==> src/rtl/bus_arbiter.sv <==
// bus_arbiter: registered N_REQ-input bus arbiter with hold-until-release
// ownership, a one-cycle turnaround gap between owners, and selectable fixed
// (lowest index wins) or round-robin priority.
//
// Optional feature macro: BUS_ARB_TIMEOUT_EN
//   When defined, an owner that keeps its request high for TIMEOUT_CYC
//   consecutive owned cycles is forcibly released, timeout_err pulses for one
//   cycle, and the evicted master is kept out of arbitration until its
//   request has been seen low at least once.
//   When undefined, grants are held indefinitely and timeout_err is tied 0.
module bus_arbiter #(
    parameter int N_REQ       = 8,
    parameter int RR_MODE     = 0,
    parameter int TIMEOUT_CYC = 256,
    localparam int IDX_W      = $clog2(N_REQ)
) (
    input  logic             clk,
    input  logic             rst,
    input  logic [N_REQ-1:0] req,
    output logic [N_REQ-1:0] grant,
    output logic [IDX_W-1:0] grant_idx,
    output logic             grant_valid,
    output logic             timeout_err
);

    typedef enum logic [1:0] {
        IDLE = 2'd0,
        BUSY = 2'd1,
        TURN = 2'd2
    } state_t;

    state_t           r_state;
    state_t           w_nextState;

    logic [N_REQ-1:0] r_grant;
    logic [IDX_W-1:0] r_grantIdx;
    logic             r_grantValid;
    logic [IDX_W-1:0] r_lastIdx;

    logic [N_REQ-1:0] w_eligible;
    logic             w_anyEligible;
    logic [IDX_W-1:0] w_fixIdx;
    logic [IDX_W-1:0] w_rrIdx;
    logic [IDX_W-1:0] w_winIdx;
    logic             w_ownerReq;
    logic             w_loadGrant;
    logic             w_release;
    logic             w_forced;
    logic             w_timeoutHit;

`ifdef BUS_ARB_TIMEOUT_EN
    localparam int CNT_W = $clog2(TIMEOUT_CYC + 1);

    logic [CNT_W-1:0] r_holdCnt;
    logic [N_REQ-1:0] r_mask;
    logic             r_timeoutErr;

    // An evicted master stays invisible to arbitration until it drops req.
    assign w_eligible   = req & ~r_mask;
    // The limit is hit on the edge that would complete the TIMEOUT_CYC-th owned cycle.
    assign w_timeoutHit = (r_state == BUSY) && w_ownerReq &&
                          (r_holdCnt == CNT_W'(TIMEOUT_CYC - 1));
    assign timeout_err  = r_timeoutErr;
`else
    assign w_eligible   = req;
    assign w_timeoutHit = 1'b0;
    assign timeout_err  = 1'b0;
`endif

    assign w_anyEligible = |w_eligible;
    assign w_ownerReq    = req[r_grantIdx];
    assign w_winIdx      = (RR_MODE != 0) ? w_rrIdx : w_fixIdx;

    assign grant       = r_grant;
    assign grant_idx   = r_grantIdx;
    assign grant_valid = r_grantValid;

    // Fixed priority: scan from the top down so the lowest set index is the last one written.
    always_comb begin
        logic [IDX_W-1:0] candIdx;
        w_fixIdx = '0;
        candIdx  = '0;
        for (int i = N_REQ - 1; i >= 0; i--) begin
            candIdx = IDX_W'(i);
            if (w_eligible[candIdx]) begin
                w_fixIdx = candIdx;
            end
        end
    end

    // Round-robin: search upward from the slot after the last winner, wrapping, first hit wins.
    always_comb begin
        logic             found;
        int               cand;
        logic [IDX_W-1:0] candIdx;
        w_rrIdx = '0;
        found   = 1'b0;
        cand    = 0;
        candIdx = '0;
        for (int k = 1; k <= N_REQ; k++) begin
            cand = int'(r_lastIdx) + k;
            if (cand >= N_REQ) begin
                cand = cand - N_REQ;
            end
            candIdx = IDX_W'(cand);
            if (!found && w_eligible[candIdx]) begin
                found   = 1'b1;
                w_rrIdx = candIdx;
            end
        end
    end

    // State register; reset wins over everything, including an active grant.
    always_ff @(posedge clk) begin
        if (rst) begin
            r_state <= IDLE;
        end else begin
            r_state <= w_nextState;
        end
    end

    // Next-state logic: arbitrate in IDLE and TURN, hold in BUSY until release or timeout.
    always_comb begin
        w_nextState = r_state;
        w_loadGrant = 1'b0;
        w_release   = 1'b0;
        w_forced    = 1'b0;
        case (r_state)
            IDLE, TURN: begin
                if (w_anyEligible) begin
                    w_loadGrant = 1'b1;
                    w_nextState = BUSY;
                end else begin
                    w_nextState = IDLE;
                end
            end
            BUSY: begin
                if (!w_ownerReq) begin
                    w_release   = 1'b1;
                    w_nextState = TURN;
                end else if (w_timeoutHit) begin
                    w_release   = 1'b1;
                    w_forced    = 1'b1;
                    w_nextState = TURN;
                end
            end
            default: begin
                w_nextState = IDLE;
            end
        endcase
    end

    // Grant outputs are loaded on a win and cleared on any release, otherwise held.
    always_ff @(posedge clk) begin
        if (rst) begin
            r_grant      <= '0;
            r_grantIdx   <= '0;
            r_grantValid <= 1'b0;
        end else if (w_loadGrant) begin
            r_grant      <= N_REQ'(1) << w_winIdx;
            r_grantIdx   <= w_winIdx;
            r_grantValid <= 1'b1;
        end else if (w_release) begin
            r_grant      <= '0;
            r_grantIdx   <= '0;
            r_grantValid <= 1'b0;
        end
    end

    // Last winner pointer; resetting to the top index puts index 0 first in line.
    always_ff @(posedge clk) begin
        if (rst) begin
            r_lastIdx <= IDX_W'(N_REQ - 1);
        end else if (w_loadGrant) begin
            r_lastIdx <= w_winIdx;
        end
    end

`ifdef BUS_ARB_TIMEOUT_EN
    // Hold counter restarts on each new grant and counts owned cycles that do not end in release.
    always_ff @(posedge clk) begin
        if (rst) begin
            r_holdCnt <= '0;
        end else if (w_loadGrant) begin
            r_holdCnt <= '0;
        end else if ((r_state == BUSY) && !w_release) begin
            r_holdCnt <= r_holdCnt + CNT_W'(1);
        end
    end

    // Eviction mask: set for the evicted owner, cleared once that master's req is seen low.
    always_ff @(posedge clk) begin
        if (rst) begin
            r_mask <= '0;
        end else begin
            r_mask <= (r_mask & req) | (w_forced ? r_grant : '0);
        end
    end

    // Error pulse accompanies the first zero-grant cycle after a forced release.
    always_ff @(posedge clk) begin
        if (rst) begin
            r_timeoutErr <= 1'b0;
        end else begin
            r_timeoutErr <= w_forced;
        end
    end
`endif

endmodule
==> config.mk <==
export PLATFORM = ihp-sg13g2
export DESIGN_NAME = bus_arbiter
export DESIGN_NICKNAME = d
export VERILOG_FILES = /design/src/rtl/bus_arbiter.sv
export SDC_FILE = /design/constraint.sdc
export NUM_CORES = 1
export LEC_CHECK = 0
export ABC_AREA = 1
export BUFFER_PORTS_ARGS = -buffer_cell sg13g2_buf_2
export CAP_MARGIN = 20
export CORE_MARGIN = 20
export CORE_UTILIZATION = 35
export DETAILED_ROUTE_END_ITERATION = 7
export GPL_TIMING_DRIVEN = 0
export PLACE_DENSITY_LB_ADDON = 0.2
export SYNTH_ARGS = -nofsm -noshare
export SYNTH_HDL_FRONTEND = slang
export SYNTH_SLANG_ARGS = --single-unit
export TNS_END_PERCENT = 30
==> constraint.sdc <==
create_clock -name clk -period 1 [get_ports clk]
set_input_delay 0.1 -clock clk [delete_from_list [all_inputs] [get_ports clk]]
set_output_delay 0.1 -clock clk [all_outputs]
set_load 0.05 [all_outputs]
==> results.py, run 1 <==
metrics = {
    "logic_synthesis": {
        "synth_area_leaders": "dfrbpq_1 (46%), nand3_1 (13%), nand2_1 (12%)",
        "synth_warnings": 1,
        "synth_area_um2": 1510,
        "ys_ff_latch": 14,
        "ys_seq_area_share_pct": 45.5,
        "syn-mean-instance-area_um2": 13.6,
        "synth_top_area_share_pct": 45.5,
        "synth_cell_type_count": 19,
        "yosysTopAreaCell": "dfrbpq_1",
        "synth_cells": 111,
    },
    "grt": {
        "grt_pass1_vias": 849,
        "grt_pass1_wl_mm": 4.92,
        "grt_max_degree": 9,
        "grt_usage_pct": 3.94,
        "antenna_found_initial": 0,
        "overflow": 0,
    },
    "status": {
        "status": "finished, final reports clean",
    },
    "floorplanning": {
        "tap-cell-count": 0,
        "die_y_um": 106,
        "fp-row-count": 16,
        "die_w_um": 106,
        "die_area_um2": 11200,
        "initial_core_util_pct": 38.1,
        "ioPinCount": 23,
        "core_um2": 3950,
    },
    "final_layout": {
        "syn2layout_area_growth_pct": 27.5,
        "diodes": 0,
        "nets": 170,
        "n_fill_cell": 256,
        "design_area_um2": 1920,
        "drive_gt1_share_pct": 28.5,
        "post-route-util_pct": 48.6,
    },
    "timing": {
        "finClkSkew_ns": 0.000977,
        "hold_viol_final": 0,
        "tightest_slew_ns": 0.209,
        "finalCriticalPeriod_ns": 0.975,
        "setup_viol": 0,
        "grt_setup_unrepaired": "yes",
        "fin_crit_sh_pct": 97.5,
        "finalMaxSlewViolations": 0,
        "whs_ns": 0.0721,
        "drv_fanout": 0,
        "maxSlewHeadroom_pct": 91.7,
        "max_freq_mhz": 1030,
    },
    "detailed_routing": {
        "drt_wl_total_mm": 3.02,
        "antenna_left": 0,
        "drt_iter0_drc": 58,
        "num_vias": 793,
        "post-route-drc-count": 0,
        "vias_per_cell": 5.02,
        "first_pass_iters": 4,
        "routedWlPerCell_um": 19.1,
    },
    "cts": {
        "clk_pin_slew_ns": 0.08,
        "root_buffer": "buf_2",
        "htreeDepth": 1,
        "cts.hold.buffers_added": 0,
        "cts_tree": "built",
        "cts_sinks": 14,
        "cts-buffers-inserted": 3,
        "clk_path_buf_depth": 2,
        "worstSkewPairLatency_ns": 0.17,
    },
    "min_path": {
        "holdCritPathClass": "in2reg",
    },
    "pwr": {
        "p_leak_nw": 131,
        "max-vdd-ir-drop_mv": 3.96,
        "total_power_mw": 1.14,
        "p_per_area_nw_per_um2": 591,
    },
    "critical_path": {
        "cp.required_ns": 1.05,
        "critPathKind": "reg2reg",
        "worst_ep_arrival_time_ns": 1.03,
        "critPathCaptureType": "register",
        "cp_max_fo": 8,
        "reg2reg_slack_ns": 0.03,
        "startpoint_type": "register",
    },
    "placement": {
        "hpwl_mm": 2.47,
        "io_buffers": 21,
        "gp_congestion": 0.477,
        "post_dp_cell_area_um2": 1820,
    },
    "flow_run": {
        "cap_violations": 0,
    },
}
## layout make-up
cell class | count | area, um2 | share of cell area [%]
plain buffers | 3 | 38.1 | 1.98
clock buffers | 3 | 27.2 | 1.42
inverters | 15 | 96.2 | 5.01
multi-input cells | 76 | 670 | 34.9
flip-flops and latches | 14 | 689 | 35.9
tie cells | 15 | 109 | 5.67
repair buffers | 32 | 290 | 15.1
## cell usage in the layout, fill, tap and decap left out, drive strengths merged, types with 2 or more instances in the layout
cell     n
nand2b   2
nor2     8
nand3   21
dfrbpq  14
a21oi   13
nand4    2
inv     15
buf     38
nand2   28
tiehi   14
## routing by layer
metal / vias up / wire length, um / GRT usage, %
Metal5: - / 0 / 0
Metal4: 0 / 15 / 0
Metal3: 2 / 1360 / 5.95
Metal2: 344 / 1640 / 10.4
Metal1: 447 / - / -
## worst paths after layout
kind                   to  depth (start not counted)         start
max          grant_idx[1]                          9  grant_idx[2]
min              grant[0]                          2           rst
max reg2reg  grant_idx[1]                          9  grant_idx[2]
min reg2reg      grant[0]                          2      grant[0]
## sequential cells by signal (all words and copies together) (netlist names)
signal       cells
grant_valid      1
grant            8
grant_idx        3
r_state          2
## critical path: stages, from the launching register on
cell and delay (ns):
dfrbpq_2 0.26, nor2_2 0.05, nor2_2 0.06, nand2_2 0.05, nand3_1 0.06, nand2_1 0.07, nand2_2 0.06, buf_2 0.09
nand3_1 0.07, a21oi_1 0.09
## logic make-up after synthesis
| group | Yosys count | share of synthesized area (%) |
|---|---|---|
| buffers and inverters | 19 | 10.2 |
| AOI/OAI and AO/OA | 14 | 8.80 |
| other | 2 | 0.964 |
| DFF | 14 | 45.5 |
| and+or+nand+nor | 62 | 34.5 |
## report_power, final
| part | internal, mW | total, mW | switching (mW) |
|---|---|---|---|
| Combinational | 0.0686 | 0.187 | 0.119 |
| Sequential | 0.773 | 0.780 | 0.00693 |
| Clock | 0.0605 | 0.168 | 0.108 |
| Total | 0.902 | 1.14 | 0.233 |
## repair_timing
action,CTS,global route
setup endpoints to repair,8,13
pin swaps,4,9
setup buffers,8,1
resized for setup,4,7
## metrics by stage
stage          instances  setup TNS (ns)  setup WS, ns
2_1_floorplan        124               0        0.0321
3_3_place_gp         145               0        0.0596
3_5_place_dp         148          -0.908        -0.143
4_1_cts              158               0       0.00609
5_1_grt              158          -0.777       -0.0808
6_report             158               0        0.0253
## Yosys cell counts, drive strengths merged
cell and count:
nand2 28, buf 4, inv 15, tiehi 1
nor2 8, dfrbpq 14, o21ai 1, nand3 21
nor2b 1, nand4 2, tielo 1, nand2b 2
a21oi 13
No activity file was read; power rests on OpenSTA's default activity.
==> run 2: changes to the inputs <==
Settings changed: CORE_AREA from default to 20 20 83 86, CORE_MARGIN 20 to default, CORE_UTILIZATION 35 to default, DIE_AREA from default to 0 0 103 106.
==> run 2 against run 1 <==
  * The flow now finishes with violations (setup timing)
  * Global-route usage up 0.19 points
  * Worst setup slack worse by 0.049 ns
  * Combinational power up 11%
  * Cell count up 0.63%
  * Wire length up 1.3%
==> results.py, run 2 (same netlist as run 1, synthesis figures left out) <==
metrics = {
    "placement": {
        "post_dp_cell_area_um2": 1820,
        "hpwl_mm": 2.44,
        "dp.cells": 148,
        "gp_congestion": 0.512,
        "io_buffers": 21,
    },
    "grt": {
        "grt_pass1_vias": 861,
        "grt_pass1_wl_mm": 4.98,
        "grt_usage_pct": 4.12,
        "overflow": 0,
        "grt_max_degree": 9,
        "antenna_found_initial": 0,
    },
    "cts": {
        "htreeDepth": 1,
        "root_buffer": "buf_2",
        "cts-buffers-inserted": 3,
        "clk_pin_slew_ns": 0.07,
        "cts_sinks": 14,
        "clk_path_buf_depth": 2,
        "cts_tree": "built",
        "worstSkewPairLatency_ns": 0.17,
    },
    "pwr": {
        "total_power_mw": 1.15,
        "p_per_area_nw_per_um2": 582,
        "p_leak_nw": 119,
        "max-vdd-ir-drop_mv": 10.2,
    },
    "timing": {
        "maxSlewHeadroom_pct": 90.9,
        "tightest_slew_ns": 0.229,
        "drv_fanout": 0,
        "hold_viol_final": 0,
        "finClkSkew_ns": 0.00184,
        "grt_setup_unrepaired": "yes",
        "max_freq_mhz": 977,
        "finalCriticalPeriod_ns": 1.02,
        "whs_ns": 0.0637,
        "worst_slack_ns": -0.0237,
        "finalMaxSlewViolations": 0,
        "setup_viol": 9,
        "fin_crit_sh_pct": 102,
    },
    "final_layout": {
        "post-route-util_pct": 52.6,
        "syn2layout_area_growth_pct": 31.8,
        "regArea_um2": 689,
        "multi_input_area_um2": 675,
        "layout_common_cells": "buf_2 (25), nand2_1 (22), nand3_1 (21), tiehi (14), dfrbpq_1 (12)",
        "drive_gt1_share_pct": 29.6,
        "nets": 171,
        "diodes": 0,
        "layout_commonest_cell": "buf_2",
        "design_area_um2": 1980,
        "n_fill_cell": 236,
        "largest_reg_flops": 8,
        "final_cells": 159,
    },
    "detailed_routing": {
        "wl_metal2_mm": 1.67,
        "antenna_left": 0,
        "wl_metal4_um": 72,
        "first_pass_iters": 4,
        "dr.max_layer_used": "Metal4",
        "routedWlPerCell_um": 19.2,
        "route.metal3.wl_mm": 1.31,
        "drt_iter0_drc": 39,
        "vias_per_cell": 5.15,
        "num_vias": 819,
        "drt_wl_total_mm": 3.06,
        "post-route-drc-count": 0,
    },
    "floorplanning": {
        "tap-cell-count": 0,
        "die_y_um": 106,
        "initial_core_util_pct": 39.9,
        "ioPinCount": 23,
        "core_um2": 3770,
        "die_area_um2": 10900,
        "die_w_um": 103,
        "fp-row-count": 16,
    },
    "min_path": {
        "holdCritPathClass": "in2reg",
    },
    "critical_path": {
        "startpoint_type": "register",
        "critPathKind": "reg2reg",
        "cp_max_fo": 8,
        "worst_r2r_startpoint": "grant_idx[2]",
        "worstSetupStartpoint": "grant_idx[2]",
        "worst_ep_arrival_time_ns": 1.08,
        "reg2regPathDepth": 10,
        "reg2reg_slack_ns": -0.02,
        "cp-endpoint": "grant[5]",
        "critPathCaptureType": "register",
        "cp.required_ns": 1.05,
        "r2r-end": "grant[5]",
    },
    "status": {
        "status": "complete, but fails checks",
        "violations": "setup timing",
    },
    "flow_run": {
        "cap_violations": 0,
    },
}
## run 2: cell type report
class / count / share of cell area (%)
flip-flops and latches: 14 / 34.7
multi-input cells: 76 / 34.0
repair buffers: 32 / 16.5
tie cells: 15 / 5.48
inverters: 15 / 4.84
plain buffers: 4 / 3.11
clock buffers: 3 / 1.37
## run 2: how the worst min path moves through the flow
stage               start  cells after the start           end  slack, ns
finish                rst                      2  grant_idx[1]       0.06
detailed placement    rst                      2  grant_idx[1]       0.25
CTS                   rst                      2  grant_idx[1]       0.06
global route          rst                      2  grant_idx[1]       0.05
floorplan             rst                      1  grant_idx[0]       0.15
global placement      rst                      2  grant_idx[1]       0.25
## run 2: critical path, cell delays in order (launching register included)
cell and delay (ns):
dfrbpq_2 0.26, inv_4 0.05, nand2_2 0.03, nand3_1 0.08
nand3_1 0.07, nand2_1 0.07, nand2_2 0.05, buf_8 0.08
buf_16 0.07, nand3_1 0.08, a21oi_2 0.07
## run 2: per-layer routing
metal   vias up  track usage [%]
Metal1      452                -
Metal2      353             11.5
Metal3       14             5.66
Metal4        0            0.230
Metal5        -                0
## run 2: metrics by stage
stage	worst slack [ns]	setup TNS, ns
after floorplan	0.0321	0
after global placement	0.0634	0
after detailed placement	-0.144	-0.977
after CTS	-0.0183	-0.0349
after global routing	-0.135	-1.20
final	-0.0237	-0.141
## run 2: power by group
part / internal [mW] / switching (mW)
Combinational: 0.0866 / 0.121
Clock: 0.0604 / 0.105
Sequential: 0.773 / 0.00727
## run 2: repair_timing
item                                    4_1_cts  5_1_grt
endpoints found under the hold margin         0        0
setup buffers                                 7        1
hold buffers                                  0        0
gates cloned                                  0        0
endpoints found under the setup margin        8       14
pin swaps                                     2        2
gates resized for setup                       8        4
==> run 3: changes to the inputs <==
Settings changed: ABC_AREA 1 to default, CAP_MARGIN 20 to 25.
==> run 3 against run 2 <==
  * The flow still finishes with violations (setup timing)
  * Utilization decreased by 5.2 points
  * First-iteration DRC count increased by 44%
  * Area after synthesis fell by 6.7%
  * Wire length is 4.9% lower
  * Worst setup slack worse by 0.074 ns
  * Cell count shrank 21%
  * Clock skew is 0.0036 ns higher
  * Fmax is 6.7% lower
  * Clock power grew 9.6%
  * Critical endpoint unchanged
==> results.py, run 3 <==
metrics = {
    "cts": {
        "worstSkewPairLatency_ns": 0.18,
        "cts_sinks": 14,
        "cts.hold.buffers_added": 0,
        "clk_pin_slew_ns": 0.08,
        "clk_path_buf_depth": 2,
        "cts-buffers-inserted": 3,
        "htreeDepth": 1,
        "root_buffer": "buf_2",
        "cts_tree": "built",
    },
    "logic_synthesis": {
        "synth_warnings": 1,
        "yosysTopAreaCell": "dfrbpq_1",
        "synth.most_common_cell": "dfrbpq_1",
        "synth_area_leaders": "dfrbpq_1 (49%), a21o_1 (7.2%), mux2_1 (5.2%)",
        "netlist_top_cells_count": "dfrbpq_1 (14), a21o_1 (8), inv_1 (7)",
        "synth_area_um2": 1400,
        "syn-mean-instance-area_um2": 17.1,
        "ys_dominant_reg_cell": "dfrbpq_1",
        "synth_top_area_share_pct": 48.8,
        "ys_seq_area_share_pct": 48.8,
        "synth_cells": 82,
        "synth_cell_type_count": 27,
        "ys_ff_latch": 14,
    },
    "timing": {
        "finalCriticalPeriod_ns": 1.10,
        "hold_viol_final": 0,
        "grt_setup_unrepaired": "yes",
        "fin_crit_sh_pct": 110,
        "worst_slack_ns": -0.0977,
        "setup_viol": 12,
        "finClkSkew_ns": 0.00544,
        "drv_fanout": 0,
        "maxSlewHeadroom_pct": 89.9,
        "max_freq_mhz": 911,
        "finalMaxSlewViolations": 0,
        "final.setup.tns_ns": -1.02,
        "tightest_slew_ns": 0.252,
        "whs_ns": 0.0907,
    },
    "pwr": {
        "max-vdd-ir-drop_mv": 2.44,
        "power.internal_mw": 0.904,
        "power_frac_clock_pct": 16.3,
        "p_leak_nw": 130,
        "netSwitchingFraction_pct": 19.4,
        "power_frac_seq_pct": 70.0,
        "combPwrFrac_pct": 13.8,
        "power.switching_mw": 0.217,
        "p_per_area_nw_per_um2": 627,
    },
    "floorplanning": {
        "tap-cell-count": 0,
        "die_w_um": 103,
        "fp-row-count": 16,
        "core_um2": 3770,
        "die_y_um": 106,
        "ioPinCount": 23,
        "die_area_um2": 10900,
        "initial_core_util_pct": 37.2,
    },
    "final_layout": {
        "largest_reg_flops": 8,
        "n_fill_cell": 239,
        "layout_commonest_cell": "buf_2",
        "regArea_um2": 688,
        "multi_input_area_um2": 670,
        "nets": 137,
        "diodes": 0,
        "post-route-util_pct": 47.4,
        "layout_common_cells": "buf_2 (24), tiehi (14), dfrbpq_1 (13), a21o_1 (8)",
        "drive_gt1_share_pct": 25.4,
        "syn2layout_area_growth_pct": 27.3,
    },
    "detailed_routing": {
        "antenna_left": 0,
        "wl_metal2_mm": 1.58,
        "post-route-drc-count": 0,
        "drt_iter0_drc": 56,
        "routedWlPerCell_um": 23.1,
        "drt_wl_total_mm": 2.91,
        "route.metal3.wl_mm": 1.27,
        "vias_per_cell": 5.56,
        "num_vias": 700,
        "first_pass_iters": 4,
        "wl_metal4_um": 55,
    },
    "critical_path": {
        "crit_chain": "mux2_1 -> mux4_1 -> nand2b_2 -> and2_2 -> a21o_1",
        "critPathCaptureType": "register",
        "cp.required_ns": 1.07,
        "cp_max_fo": 6,
        "worst_ep_arrival_time_ns": 1.17,
        "crit_path_max_incr_delay_ns": 0.24,
        "cp_slowest_cell": "dfrbpq_2",
        "path_delay_family": "multiplexers",
        "critPathKind": "reg2reg",
        "startpoint_type": "register",
        "critPathBufInv": 0,
    },
    "grt": {
        "grt_pass1_vias": 737,
        "antenna_found_initial": 0,
        "grt_usage_pct": 3.88,
        "grt_pass1_wl_mm": 4.60,
        "overflow": 0,
        "grt_max_degree": 9,
    },
    "status": {
        "status": "complete, but fails checks",
        "violations": "setup timing",
    },
    "flow_run": {
        "cap_violations": 0,
    },
    "min_path": {
        "holdCritPathClass": "in2reg",
    },
    "placement": {
        "io_buffers": 21,
        "hpwl_mm": 2.29,
        "gp_congestion": 0.521,
    },
}
-- run 3: changes by cell type in the layout (fill, tap and decap cells not counted), moves of 3 or more --
cell / previous run / this run
nand2_2: 6 / 0
a21o_1: 0 / 8
a21oi_1: 11 / 5
nand2_1: 22 / 1
mux2_1: 0 / 4
or2_1: 0 / 3
inv_1: 11 / 7
nor3_1: 0 / 3
o21ai_1: 1 / 4
buf_8: 3 / 0
nand3_1: 21 / 5
nor2_2: 4 / 1
buf_1: 10 / 7
-- run 3: final cells by class --
type / instances / area share, %
Clock buffer: 4 / 1.93
Multi-Input combinational cell: 58 / 37.5
Inverter: 7 / 2.13
Timing Repair Buffer: 27 / 13.5
Sequential cell: 14 / 38.5
Buffer: 1 / 0.406
Tie cell: 15 / 6.09
-- run 3: power by group through the flow --
stage	Combinational (mW)	Clock, mW	Sequential [mW]
2_1_floorplan	0.0701	0	0.823
3_3_place_gp	0.142	0	0.800
3_5_place_dp	0.144	0	0.801
4_1_cts	0.152	0.194	0.783
5_1_grt	0.169	0.209	0.784
6_report	0.154	0.182	0.785
-- run 3: metrics by stage --
stage	power [mW]	worst slack, ns	instances	instance area (um2)
finish	1.12	-0.0977	126	1790
floorplan	0.894	-0.157	95	1500
global route	1.16	-0.154	126	1790
detailed placement	0.945	-0.191	116	1690
CTS	1.13	-0.0954	125	1770
global placement	0.942	-0.177	116	1690
-- run 3: path summary, 6_finish.rpt --
kind / from / endpoint / slack (ns) / cells after the start
setup reg to reg: grant_idx[2] / grant[5] / -0.1 / 5
setup / recovery: grant_idx[2] / grant[5] / -0.1 / 5
hold / removal: rst / r_state[0] / 0.09 / 2
hold reg to reg: grant[7] / grant[7] / 0.32 / 2
-- run 3: cells by family (layout without fill, tap and decap cells) --
| kind of cell | Yosys count | count (layout) | synth area share (%) |
|---|---|---|---|
| other | 2 | 15 | 1.03 |
| buffers and inverters | 8 | 39 | 3.23 |
| flip-flops | 14 | 14 | 48.8 |
| AND/OR/NAND/NOR | 34 | 34 | 23.9 |
| multiplexers | 5 | 5 | 7.88 |
| AO/OA/AOI/OAI | 19 | 19 | 15.1 |
-- run 3: what timing repair did --
action,4_1_cts,5_1_grt
pin swaps,8,0
setup buffers,5,1
setup endpoints to repair,12,12
resized for setup,0,1
-- run 3: routing by layer --
layer / vias to the layer above / track usage, % / part of all wire [%]
Metal5: - / 0 / 0
Metal4: 0 / 0 / 1.9
Metal3: 13 / 5.66 / 44
Metal2: 315 / 10.6 / 54
Metal1: 372 / - / -
